File: config.mk
export PLATFORM = asap7
export DESIGN_NAME = msg_txn_ctrl
export DESIGN_NICKNAME = d
export VERILOG_FILES = /design/src/rtl/msg_txn_ctrl.sv
export SDC_FILE = /design/constraint.sdc
export NUM_CORES = 1
export LEC_CHECK = 0
export ABC_AREA = 1
export BUFFER_PORTS_ARGS = -buffer_cell BUFx2_ASAP7_75t_R
export CAP_MARGIN = 0
export CORE_UTILIZATION = 35
export CORNER = BC
export CTS_CLUSTER_DIAMETER = 10
export CTS_CLUSTER_SIZE = 40
export DETAILED_ROUTE_END_ITERATION = 6
export PLACE_DENSITY = 0.59
export REMOVE_ABC_BUFFERS = 1
export SLEW_MARGIN = 10
export SYNTH_ARGS = -nofsm -noshare
export SYNTH_HDL_FRONTEND = slang
export SYNTH_SLANG_ARGS = --single-unit
File: constraint.sdc
# times in ps, capacitances in fF
create_clock -name clk -period 290 [get_ports clk]
set_input_delay 43.5 -clock clk [delete_from_list [all_inputs] [get_ports clk]]
set_output_delay 43.5 -clock clk [all_outputs]
set_load 0.5 [all_outputs]
File: src/rtl/msg_txn_ctrl.sv
// Host-side transaction controller: word-level send/receive requests become a byte-serial
// token / data / handshake exchange with one addressed device, with NAK retry and rx timeout.
module msg_txn_ctrl #(
  parameter int unsigned DATA_W      = 64,
  parameter int unsigned ADDR_W      = 7,
  parameter int unsigned TIMEOUT_CYC = 32,
  parameter int unsigned MAX_RETRY   = 3
) (
  input  logic              clk,
  input  logic              rst_L,
  input  logic              req_valid,
  output logic              req_ready,
  input  logic              req_write,
  input  logic [ADDR_W-1:0] req_addr,
  input  logic [DATA_W-1:0] req_data,
  output logic              rsp_valid,
  output logic [DATA_W-1:0] rsp_data,
  output logic              rsp_timeout,
  output logic              tx_valid,
  input  logic              tx_ready,
  output logic [7:0]        tx_byte,
  input  logic              rx_valid,
  input  logic [7:0]        rx_byte
);

  localparam int unsigned NBytes   = DATA_W / 8;
  localparam int unsigned ByteCntW = $clog2(NBytes + 1);
  localparam int unsigned IdleCntW = $clog2(TIMEOUT_CYC + 1);
  localparam int unsigned AttemptW = $clog2(MAX_RETRY + 1) + 1;

  localparam logic [7:0] Ack = 8'hD2;
  localparam logic [7:0] Nak = 8'h5A;

  typedef enum logic [2:0] {
    StIdle,
    StToken,
    StTxData,
    StWaitHs,
    StRxData,
    StSendAck,
    StRetry,
    StDone
  } state_e;

  state_e              state_q;
  logic                wr_q;
  logic [ADDR_W-1:0]   addr_q;
  logic [DATA_W-1:0]   data_q;
  logic [DATA_W-1:0]   rx_q;
  logic [ByteCntW-1:0] byte_cnt_q;
  logic [IdleCntW-1:0] idle_cnt_q;
  logic [AttemptW-1:0] attempt_q;
  logic                tx_valid_q;
  logic [7:0]          tx_byte_q;
  logic                rsp_valid_q;
  logic [DATA_W-1:0]   rsp_data_q;
  logic                rsp_timeout_q;

  logic                tx_fire;
  logic                idle_expired;
  logic                last_byte;
  logic [ByteCntW-1:0] next_idx;
  logic [DATA_W-1:0]   rx_ext;
  logic [DATA_W-1:0]   rx_shift;

  assign tx_fire      = tx_valid_q & tx_ready;
  assign idle_expired = (idle_cnt_q == IdleCntW'(TIMEOUT_CYC - 1));
  assign last_byte    = (byte_cnt_q == ByteCntW'(NBytes - 1));
  assign next_idx     = byte_cnt_q + ByteCntW'(1);
  assign rx_ext       = DATA_W'(rx_byte);
  // Bytes arrive LSB first: shift in from the top so the first byte ends at bit 0.
  assign rx_shift     = (rx_q >> 8) | (rx_ext << (DATA_W - 8));

  always_ff @(posedge clk or negedge rst_L) begin
    if (!rst_L) begin
      state_q       <= StIdle;
      wr_q          <= 1'b0;
      addr_q        <= '0;
      data_q        <= '0;
      rx_q          <= '0;
      byte_cnt_q    <= '0;
      idle_cnt_q    <= '0;
      attempt_q     <= '0;
      tx_valid_q    <= 1'b0;
      tx_byte_q     <= '0;
      rsp_valid_q   <= 1'b0;
      rsp_data_q    <= '0;
      rsp_timeout_q <= 1'b0;
    end else begin
      unique case (state_q)
        StIdle: begin
          if (req_valid) begin
            wr_q       <= req_write;
            addr_q     <= req_addr;
            data_q     <= req_data;
            attempt_q  <= '0;
            tx_valid_q <= 1'b1;
            tx_byte_q  <= {req_write, 7'(req_addr)};
            state_q    <= StToken;
          end
        end
        StToken: begin
          if (tx_fire) begin
            byte_cnt_q <= '0;
            idle_cnt_q <= '0;
            rx_q       <= '0;
            if (wr_q) begin
              tx_byte_q <= data_q[7:0];
              state_q   <= StTxData;
            end else begin
              tx_valid_q <= 1'b0;
              tx_byte_q  <= '0;
              state_q    <= StRxData;
            end
          end
        end
        StTxData: begin
          if (tx_fire) begin
            if (last_byte) begin
              tx_valid_q <= 1'b0;
              tx_byte_q  <= '0;
              idle_cnt_q <= '0;
              state_q    <= StWaitHs;
            end else begin
              byte_cnt_q <= next_idx;
              tx_byte_q  <= data_q[{next_idx, 3'b000} +: 8];
            end
          end
        end
        StWaitHs: begin
          // A byte arriving on the expiry cycle still counts as the handshake.
          if (rx_valid) begin
            idle_cnt_q <= '0;
            if (rx_byte == Ack) begin
              rsp_valid_q   <= 1'b1;
              rsp_timeout_q <= 1'b0;
              rsp_data_q    <= '0;
              state_q       <= StDone;
            end else begin
              state_q <= StRetry;
            end
          end else if (idle_expired) begin
            state_q <= StRetry;
          end else begin
            idle_cnt_q <= idle_cnt_q + IdleCntW'(1);
          end
        end
        StRxData: begin
          if (rx_valid) begin
            idle_cnt_q <= '0;
            rx_q       <= rx_shift;
            if (last_byte) begin
              tx_valid_q <= 1'b1;
              tx_byte_q  <= Ack;
              state_q    <= StSendAck;
            end else begin
              byte_cnt_q <= next_idx;
            end
          end else if (idle_expired) begin
            state_q <= StRetry;
          end else begin
            idle_cnt_q <= idle_cnt_q + IdleCntW'(1);
          end
        end
        StSendAck: begin
          if (tx_fire) begin
            tx_valid_q    <= 1'b0;
            tx_byte_q     <= '0;
            rsp_valid_q   <= 1'b1;
            rsp_timeout_q <= 1'b0;
            rsp_data_q    <= rx_q;
            state_q       <= StDone;
          end
        end
        StRetry: begin
          rx_q <= '0;
          if (attempt_q < AttemptW'(MAX_RETRY)) begin
            attempt_q  <= attempt_q + AttemptW'(1);
            tx_valid_q <= 1'b1;
            tx_byte_q  <= {wr_q, 7'(addr_q)};
            state_q    <= StToken;
          end else begin
            rsp_valid_q   <= 1'b1;
            rsp_timeout_q <= 1'b1;
            rsp_data_q    <= '0;
            state_q       <= StDone;
          end
        end
        StDone: begin
          rsp_valid_q   <= 1'b0;
          rsp_timeout_q <= 1'b0;
          state_q       <= StIdle;
        end
        default: state_q <= StIdle;
      endcase
    end
  end

  assign req_ready   = (state_q == StIdle);
  assign rsp_valid   = rsp_valid_q;
  assign rsp_data    = rsp_data_q;
  assign rsp_timeout = rsp_timeout_q;
  assign tx_valid    = tx_valid_q;
  assign tx_byte     = tx_byte_q;

endmodule

Word-level counts from Yosys, hierarchy flattened

Cells that the tools add are included.
Widths: inputs -> output; s select.

Reductions and logical operators: 19
$lt $le $gt $ge: 1
Shifts and indexed selects: 1
Multiplexer cells: 63
Bitwise gates (word level): 2
Eq/ne operators: 24
$add $sub $neg: 3

Operator list:

| kind                | number |
|---|---|
| $mux 64             | 6 |
| $pmux 64 s3         | 2 |
| $mux 8              | 9 |
| $or 56x64->64       | 1 |
| $shiftx 64x8->8     | 1 |
| $pmux 8 s6          | 1 |
| $mux 3              | 13 |
| $mux 6              | 5 |
| $ne 2x2->1 const B  | 12 |
| $pmux 3 s8          | 1 |
| $pmux 6 s3          | 1 |
| $mux 1              | 16 |
| $mux 4              | 4 |
| $reduce_and 5->1    | 3 |
| $eq 3x3->1 const B  | 4 |
| $pmux 4 s3          | 1 |
| $reduce_bool 3->1   | 4 |
| $reduce_and 10->1   | 1 |
| $eq 8x8->1 const B  | 1 |
| $pmux 1 s4          | 2 |
| $reduce_and 8->1    | 1 |
| $add 6x1->6 const B | 1 |
| $eq 3x2->1 const B  | 2 |
| $eq 6x5->1 const B  | 1 |
| other kinds (18)    | 20 |

Logic and storage cells: 126
Output and inout bits: 76
Bits of input ports: 85
Register bits: 227

Logic depth before layout (Yosys ltp)

Gate-level depths: netlist of the first run.

Word-level depth: 5
Gate-level depth with buffers: 12
Depth with buffers taken out: 9

Worst setup path before layout of the first run

Ideal clock, no wire load.

Path type: register to register
From: register state_q[1]
To: register rsp_data_q[10], in the netlist rsp_data[10]
Slack: 71.5 ps
Buffers on the path: 3
Period minus slack after synthesis: 218.5 ps
Data required time: 275.0 ps
Library setup time: 15.0 ps
Arrival: 203.5 ps
Stages on the path, launching flop included: 10
Path through: DFFASRHQNx1 BUFx6f INVx4 NOR2x1 OAI21x1 AND2x4 BUFx6f BUFx3 OAI21x1 NAND2x1

Word-level cells in the longest chain between the ends: 3
Elaborated cells on any way between the ends: 10
Classes of those cells: eq/ne: 7; mux: 1; reduce/logical: 2

Ends and longest elaborated chain:

| item                                                             | RTL line | RTL |
|---|---|---|
| start: declaration                                               | 45       | `state_e state_q;` |
| start signal: assignment                                         | 76       | `state_q <= StIdle;` |
| start signal: assignment                                         | 99       | `state_q <= StToken;` |
| start signal: assignment                                         | 109      | `state_q <= StTxData;` |
| $eq 3x3->1 / $eq 3x2->1 (equally long branches)                  | 90       | `unique case (state_q)` |
| $ne 2x2->1 (no line) / $reduce_bool 3->1 (equally long branches) | --       |  |
| $reduce_and 5->1 (no line)                                       | --       |  |
| end signal: assignment                                           | 171      | `rsp_data_q <= rx_q;` |
| end: declaration                                                 | 56       | `logic [DATA_W-1:0] rsp_data_q;` |

Several ways; a longest one is shown, not always the timed one.
A chain may end at the register's enable or synchronous reset.

Final worst setup path of the first run

From: register state_q[2]
To: output port req_ready

Word-level cells in the longest chain between the ends: 1

Ends and longest elaborated chain:

| item             | RTL line | RTL |
|---|---|---|
| $logic_not 3->1  | 199      | `assign req_ready = (state_q == StIdle);` |
| end: declaration | 12       | `output logic req_ready,` |

No other way between the ends.

==> flow_metrics.env, run 1 <==
export IMPL_crit_required_ps=247
export IMPL_final_nets=1814
export IMPL_cts_buffers=14
export IMPL_syn_area_per_cell_um2=0.145
export IMPL_crit_start="state_q[2]"
export IMPL_io_buffers=160
export IMPL_syn_area_um2=193
export IMPL_ir_worst_vdd_uv=10300
export IMPL_wl_m4_um=285
export IMPL_whs_ps=-0.977
export IMPL_root_buffer="BUFx8"
export IMPL_ys_seq_area_share_pct=44.6
export IMPL_dp_hpwl_um=2900
export IMPL_grt_pass1_wl_um=6340
export IMPL_wl_per_cell_um=2.09
export IMPL_dieHeight_um=25.5
export IMPL_cts_tree="built"
export IMPL_clockBufferDepth=3
export IMPL_powerDensity_nw_per_um2=24100
export IMPL_grt_max_degree=66
export IMPL_place_inst=1840
export IMPL_slowest_delay_ps=52
export IMPL_rsz0062_at_grt="false"
export IMPL_async_flop_share_pct=100
export IMPL_worst_clock_skew_ps=8.18
export IMPL_initial_core_util_pct=35.4
export IMPL_worstReg2RegStart="state_q[0]"
export IMPL_drc=0
export IMPL_syn_to_final_growth_pct=16.3
export IMPL_ys_warnings_count=1
export IMPL_synthTopCellsByArea="DFFASRHQNx1 45%, OAI21x1 11%, NAND3x1 8.2%, NOR2x1 7.6%, NAND2x1 6.1%"
export IMPL_place_gp_congestion=0.544
export IMPL_antenna_left=0
export IMPL_synth_flop_cell="DFFASRHQNx1"
export IMPL_status="finished, violations left"
export IMPL_synth_cell_types=28
export IMPL_grt_pass1_vias=11863
export IMPL_dieArea_um2=649
export IMPL_end_kind="output port"
export IMPL_die_w_um=25.5
export IMPL_worst_pin_slew_ps=143
export IMPL_max_cap_viol_count=0
export IMPL_coreArea_um2=544
export IMPL_grt_overflow_total=0
export IMPL_violations="hold timing"
export IMPL_synthTopCellsByCount="227 x DFFASRHQNx1, 177 x OAI21x1, 168 x NOR2x1"
export IMPL_m2_length_um=1610
export IMPL_clk_pin_slew_ps=26
export IMPL_setup_viol=0
export IMPL_gr_usage_all_layers_pct=7.43
export IMPL_path_buf_inv=3
export IMPL_yosysMostFrequentCell="DFFASRHQNx1"
export IMPL_power_leakage_nw=103
export IMPL_fmax_mhz=3570
export IMPL_via_count=12831
export IMPL_drtIter0Drc=256
export IMPL_crit_type="reg2out"
export IMPL_stdcell_area_um2=224
export IMPL_place_area_um2=215
export IMPL_slew_viol_final=0
export IMPL_startpoint_type="flip-flop"
export IMPL_vias_per_cell=6.72
export IMPL_finalHoldViolCount=1
export IMPL_post_cts_setup_buffer_count=0
export IMPL_yosysTopAreaCellShare_pct=44.6
export IMPL_synth_seq_cells=227
export IMPL_post_route_min_period_ps=281
export IMPL_rr_worst_depth=9
export IMPL_worst_path_max_delay_cell="DFFASRHQNx1"
export IMPL_syn_inst=1331
export IMPL_critPathArrivalTime_ps=237
export IMPL_clkLatencyLatePin_ps=65
export IMPL_fp_row_count=86
export IMPL_m3_length_um=2020
export IMPL_path_cells="BUFx3 -> NAND2x2 -> NOR2x2 -> BUFx6f -> BUFx2"
export IMPL_dr_pass1_iters=4
export IMPL_ios=161
export IMPL_worstReg2RegEnd="rsp_data[14]"
export IMPL_diodes=0
export IMPL_drive_gt1_share_pct=17.9
export IMPL_slew_headroom_pct=55.2
export IMPL_cts_sinks=227
export IMPL_post_route_period_util_pct=96.7
export IMPL_fin_setup_tns_ps=0
export IMPL_finalNonFillerCells=1908
export IMPL_crit_path_max_fanout=43
export IMPL_worstHoldPathType="in2async"
export IMPL_rrSetupSlack_ps=24
export IMPL_synth_area_leader_cell="DFFASRHQNx1"
export IMPL_htreeDepth=1
export IMPL_wirelength_um=3990
export IMPL_crit_family="buffers and inverters"
repair_timing:
action,4_1_cts,5_1_grt
pin swaps,0,0
hold buffers,39,6
hold endpoints to repair,82,6
resized for setup,4,1
endpoints found under the setup margin,1,1
worst reg2reg max path, stage by stage, from the launching register on:
cell and delay [ps]:
DFFASRHQNx1 63, BUFx3 28, NAND2x2 14, NOR2x2 18, NAND2x2 18, OAI21x1 15, NOR2x2 27, BUFx3 41
NAND3x1 17, NAND2x1 10
cells in the final DEF (no fill, tap or decap), drive strengths merged:
cell / n
AND2: 8
AND3: 48
AO21: 80
AOI21: 20
AOI211: 1
AOI22: 18
BUF: 263
CKINVDC: 2
DFFASRHQN: 227
INV: 175
NAND2: 138
NAND3: 98
NOR2: 172
NOR3: 5
OA21: 8
OAI21: 177
OR2: 1
OR4: 63
TIEHI: 227
XNOR2: 2
XOR2: 3
registers in the layout (all words and copies together) (netlist names):
name,cells
addr_q,7
attempt_q,3
byte_cnt_q,4
data_q,64
idle_cnt_q,6
rsp_data,64
rsp_timeout,1
rsp_valid,1
rx_q,64
state_q,3
tx_byte,8
tx_valid,1
wr_q,1
through the flow:
step           worst slack (ps)  util [%]  power [mW]  hold WS, ps
6_report                   9.50      41.2        5.40       -0.977
5_1_grt                    4.62      41.2        5.60        0.145
4_1_cts                    6.26      41.1        5.43       0.0418
3_5_place_dp               32.1      39.5        4.49         39.4
3_3_place_gp               38.0      39.5        4.48         39.1
2_1_floorplan              -405         -        3.82         26.6
final cells by class:
type / instances / area [um^2]
clock buffers: 16 / 4.61
repair buffers: 247 / 19.7
multi-input cells: 842 / 90.1
clock inverters: 7 / 1.22
inverters: 170 / 7.60
well taps: 172 / 5.02
flip-flops and latches: 227 / 86.1
tie cells: 227 / 9.93
fillers: 2632 / 320
worst max path at each step:
stage                               to  slack, ps  depth (start not counted)
after floorplan              rsp_valid       -405                          7
after global placement     rsp_data[6]         38                          9
after detailed placement  rsp_data[22]         32                          9
after CTS                    req_ready          6                          5
after global routing         req_ready          5                          5
final                        req_ready          9                          5
cell families (layout without fill, tap and decap cells):
group / count (synthesis) / after routing / share of synthesized area [%]
AND/OR/NAND/NOR: 533 / 533 / 28.8
AO/OA/AOI/OAI: 304 / 304 / 17.4
buffers and inverters: 261 / 440 / 8.68
flip-flops: 227 / 227 / 44.6
XOR/XNOR: 5 / 5 / 0.416
other: 1 / 227 / 0.0227
metal layers:
layer	part of all wire [%]	global-route usage (%)
M7	0	0
M6	0	0
M5	1.9	0.939
M4	7.1	1.71
M3	51	15.8
M2	40	17.7
power breakdown:
group	internal (mW)	total, mW	switching [mW]
Clock	0.471	0.932	0.462
Sequential	1.33	1.54	0.209
Combinational	0.918	2.93	2.01
Note: power is estimated with default switching activity, not from simulation.
==> run 2: changes to the inputs <==
- CORE_ASPECT_RATIO: unset -> 0.8
==> flow_metrics.env, run 2 (synthesis results as in run 1) <==
export IMPL_critPathArrivalTime_ps=238
export IMPL_place_gp_congestion=0.556
export IMPL_path_cells="INVx4 -> NOR2x2 -> BUFx3 -> BUFx2"
export IMPL_min_path_cells=3
export IMPL_dr_pass1_iters=6
export IMPL_p_clk_share_pct=18.5
export IMPL_fp_row_count=77
export IMPL_cts_buffers=14
export IMPL_diodes=0
export IMPL_rr_worst_depth=7
export IMPL_slew_viol_final=0
export IMPL_dieHeight_um=23.0
export IMPL_place_ws_ps=21.9
export IMPL_worst_clock_skew_ps=6.74
export IMPL_path_buf_inv=3
export IMPL_startpoint_type="flip-flop"
export IMPL_finalPower_mw=5.48
export IMPL_max_cap_viol_count=0
export IMPL_crit_path_max_fanout=43
export IMPL_io_buffers=160
export IMPL_clockBufferDepth=3
export IMPL_coreArea_um2=544
export IMPL_fmax_mhz=3560
export IMPL_rrSetupSlack_ps=14
export IMPL_grt_overflow_total=0
export IMPL_worstSetupPathDepth=4
export IMPL_end_kind="output port"
export IMPL_drc=0
export IMPL_fill_cells=2735
export IMPL_final_common_cell="BUFx2"
export IMPL_setup_viol=0
export IMPL_cts_sinks=227
export IMPL_seqCellArea_um2=86.1
export IMPL_root_buffer="BUFx8"
export IMPL_combPwrFrac_pct=53.6
export IMPL_switching_share_pct=50.0
export IMPL_grt_pass1_vias=12214
export IMPL_finalHoldViolCount=0
export IMPL_multi_input_area_um2=90.1
export IMPL_dieArea_um2=649
export IMPL_antenna_left=0
export IMPL_powerDensity_nw_per_um2=23900
export IMPL_wirelength_um=4140
export IMPL_post_route_min_period_ps=281
export IMPL_worst_path_max_delay_cell="DFFASRHQNx1"
export IMPL_grt_pass1_wl_um=6560
export IMPL_ir_worst_vdd_uv=9430
export IMPL_grt_max_degree=66
export IMPL_p_switching_mw=2.74
export IMPL_final_nets=1857
export IMPL_syn_to_final_growth_pct=18.8
export IMPL_slew_headroom_pct=39.9
export IMPL_cts_tree="built"
export IMPL_crit_type="reg2out"
export IMPL_power_leakage_nw=106
export IMPL_initial_core_util_pct=35.4
export IMPL_post_route_period_util_pct=96.9
export IMPL_crit_required_ps=247
export IMPL_wl_per_cell_um=2.10
export IMPL_worstHoldPathType="in2reg"
export IMPL_gr_usage_all_layers_pct=7.72
export IMPL_ios=161
export IMPL_die_w_um=28.2
export IMPL_drtIter0Drc=246
export IMPL_seqPwrFrac_pct=28.0
export IMPL_vias_per_cell=6.61
export IMPL_htreeDepth=1
export IMPL_crit_family="buffers and inverters"
export IMPL_via_count=13043
export IMPL_final_cell_mix="244 x BUFx2, 227 x DFFASRHQNx1, 227 x TIEHIx1"
export IMPL_rsz0062_at_grt="false"
export IMPL_clk_pin_slew_ps=16
export IMPL_worst_pin_slew_ps=192
export IMPL_setup_ws_ps=8.94
export IMPL_drive_gt1_share_pct=19.9
export IMPL_power_internal_mw=2.74
export IMPL_clkLatencyLatePin_ps=65
export IMPL_dp_hpwl_um=2990
export IMPL_status="finished clean"
export IMPL_slowest_delay_ps=60
[run 2: cell types whose count changed in the layout (fill, tap and decap cells not counted), sizes merged]
cell     change
BUF         +43
INV          -2
CKINVDC      +3
[run 2: power groups by stage]
stage / Sequential, mW / Combinational [mW] / Clock (mW)
global route: 1.55 / 3.08 / 1.06
detailed placement: 1.57 / 2.90 / 0
floorplan: 1.57 / 2.25 / 0
finish: 1.53 / 2.93 / 1.01
global placement: 1.57 / 2.89 / 0
CTS: 1.54 / 2.95 / 1.03
[run 2: metal layers]
metal | GRT usage (%) | up-vias | wire length [um]
M1 | - | 4992 | -
M3 | 14.9 | 580 | 1940
M4 | 1.86 | 125 | 295
M7 | 0 | - | 0
M5 | 1.42 | 0 | 121
M6 | 0 | 0 | 0
M2 | 19.7 | 7346 | 1790
[run 2: area by class of cell]
cell class | count | share of cell area [%]
tie | 227 | 4.34
clock buffer | 16 | 2.01
tap | 193 | 2.46
clock inverter | 8 | 1.06
timing repair buffer | 290 | 9.87
multi-input combinational | 842 | 39.4
inverter | 170 | 3.32
sequential | 227 | 37.6
[run 2: per-stage QoR]
step                      setup TNS, ps  cell area [um^2]  hold slack [ps]  utilization [%]  instances
after global routing                  0               229            0.685             42.1       1973
after CTS                             0               229           0.0486             42.0       1971
final                                 0               229             4.01             42.1       1973
after global placement                0               216             38.6             39.6       1862
after floorplan                  -36404               193             26.6                -       1466
after detailed placement              0               216             39.6             39.6       1862
[run 2: tightest hold or removal path, delay by kind of cell]
kind	cells	cell delay, ps
compound gates	1	13
simple gates	1	12
buf+inv	1	11
[run 2: path summary, 6_finish.rpt]
kind,end,from
worst min register to register,rx_q[0],rx_q[0]
worst min-delay path,data_q[5],req_data[5]
min in group asynchronous,data_q[3],rst_L
worst max register to register,rsp_data[2],state_q[1]
worst max-delay path,req_ready,state_q[1]
max in group asynchronous,data_q[51],rst_L
[run 2: timing repair]
item,CTS,global route
hold buffers,83,2
setup buffers,2,0
endpoints found under the hold margin,100,2
resized for setup,1,0
setup endpoints to repair,1,0
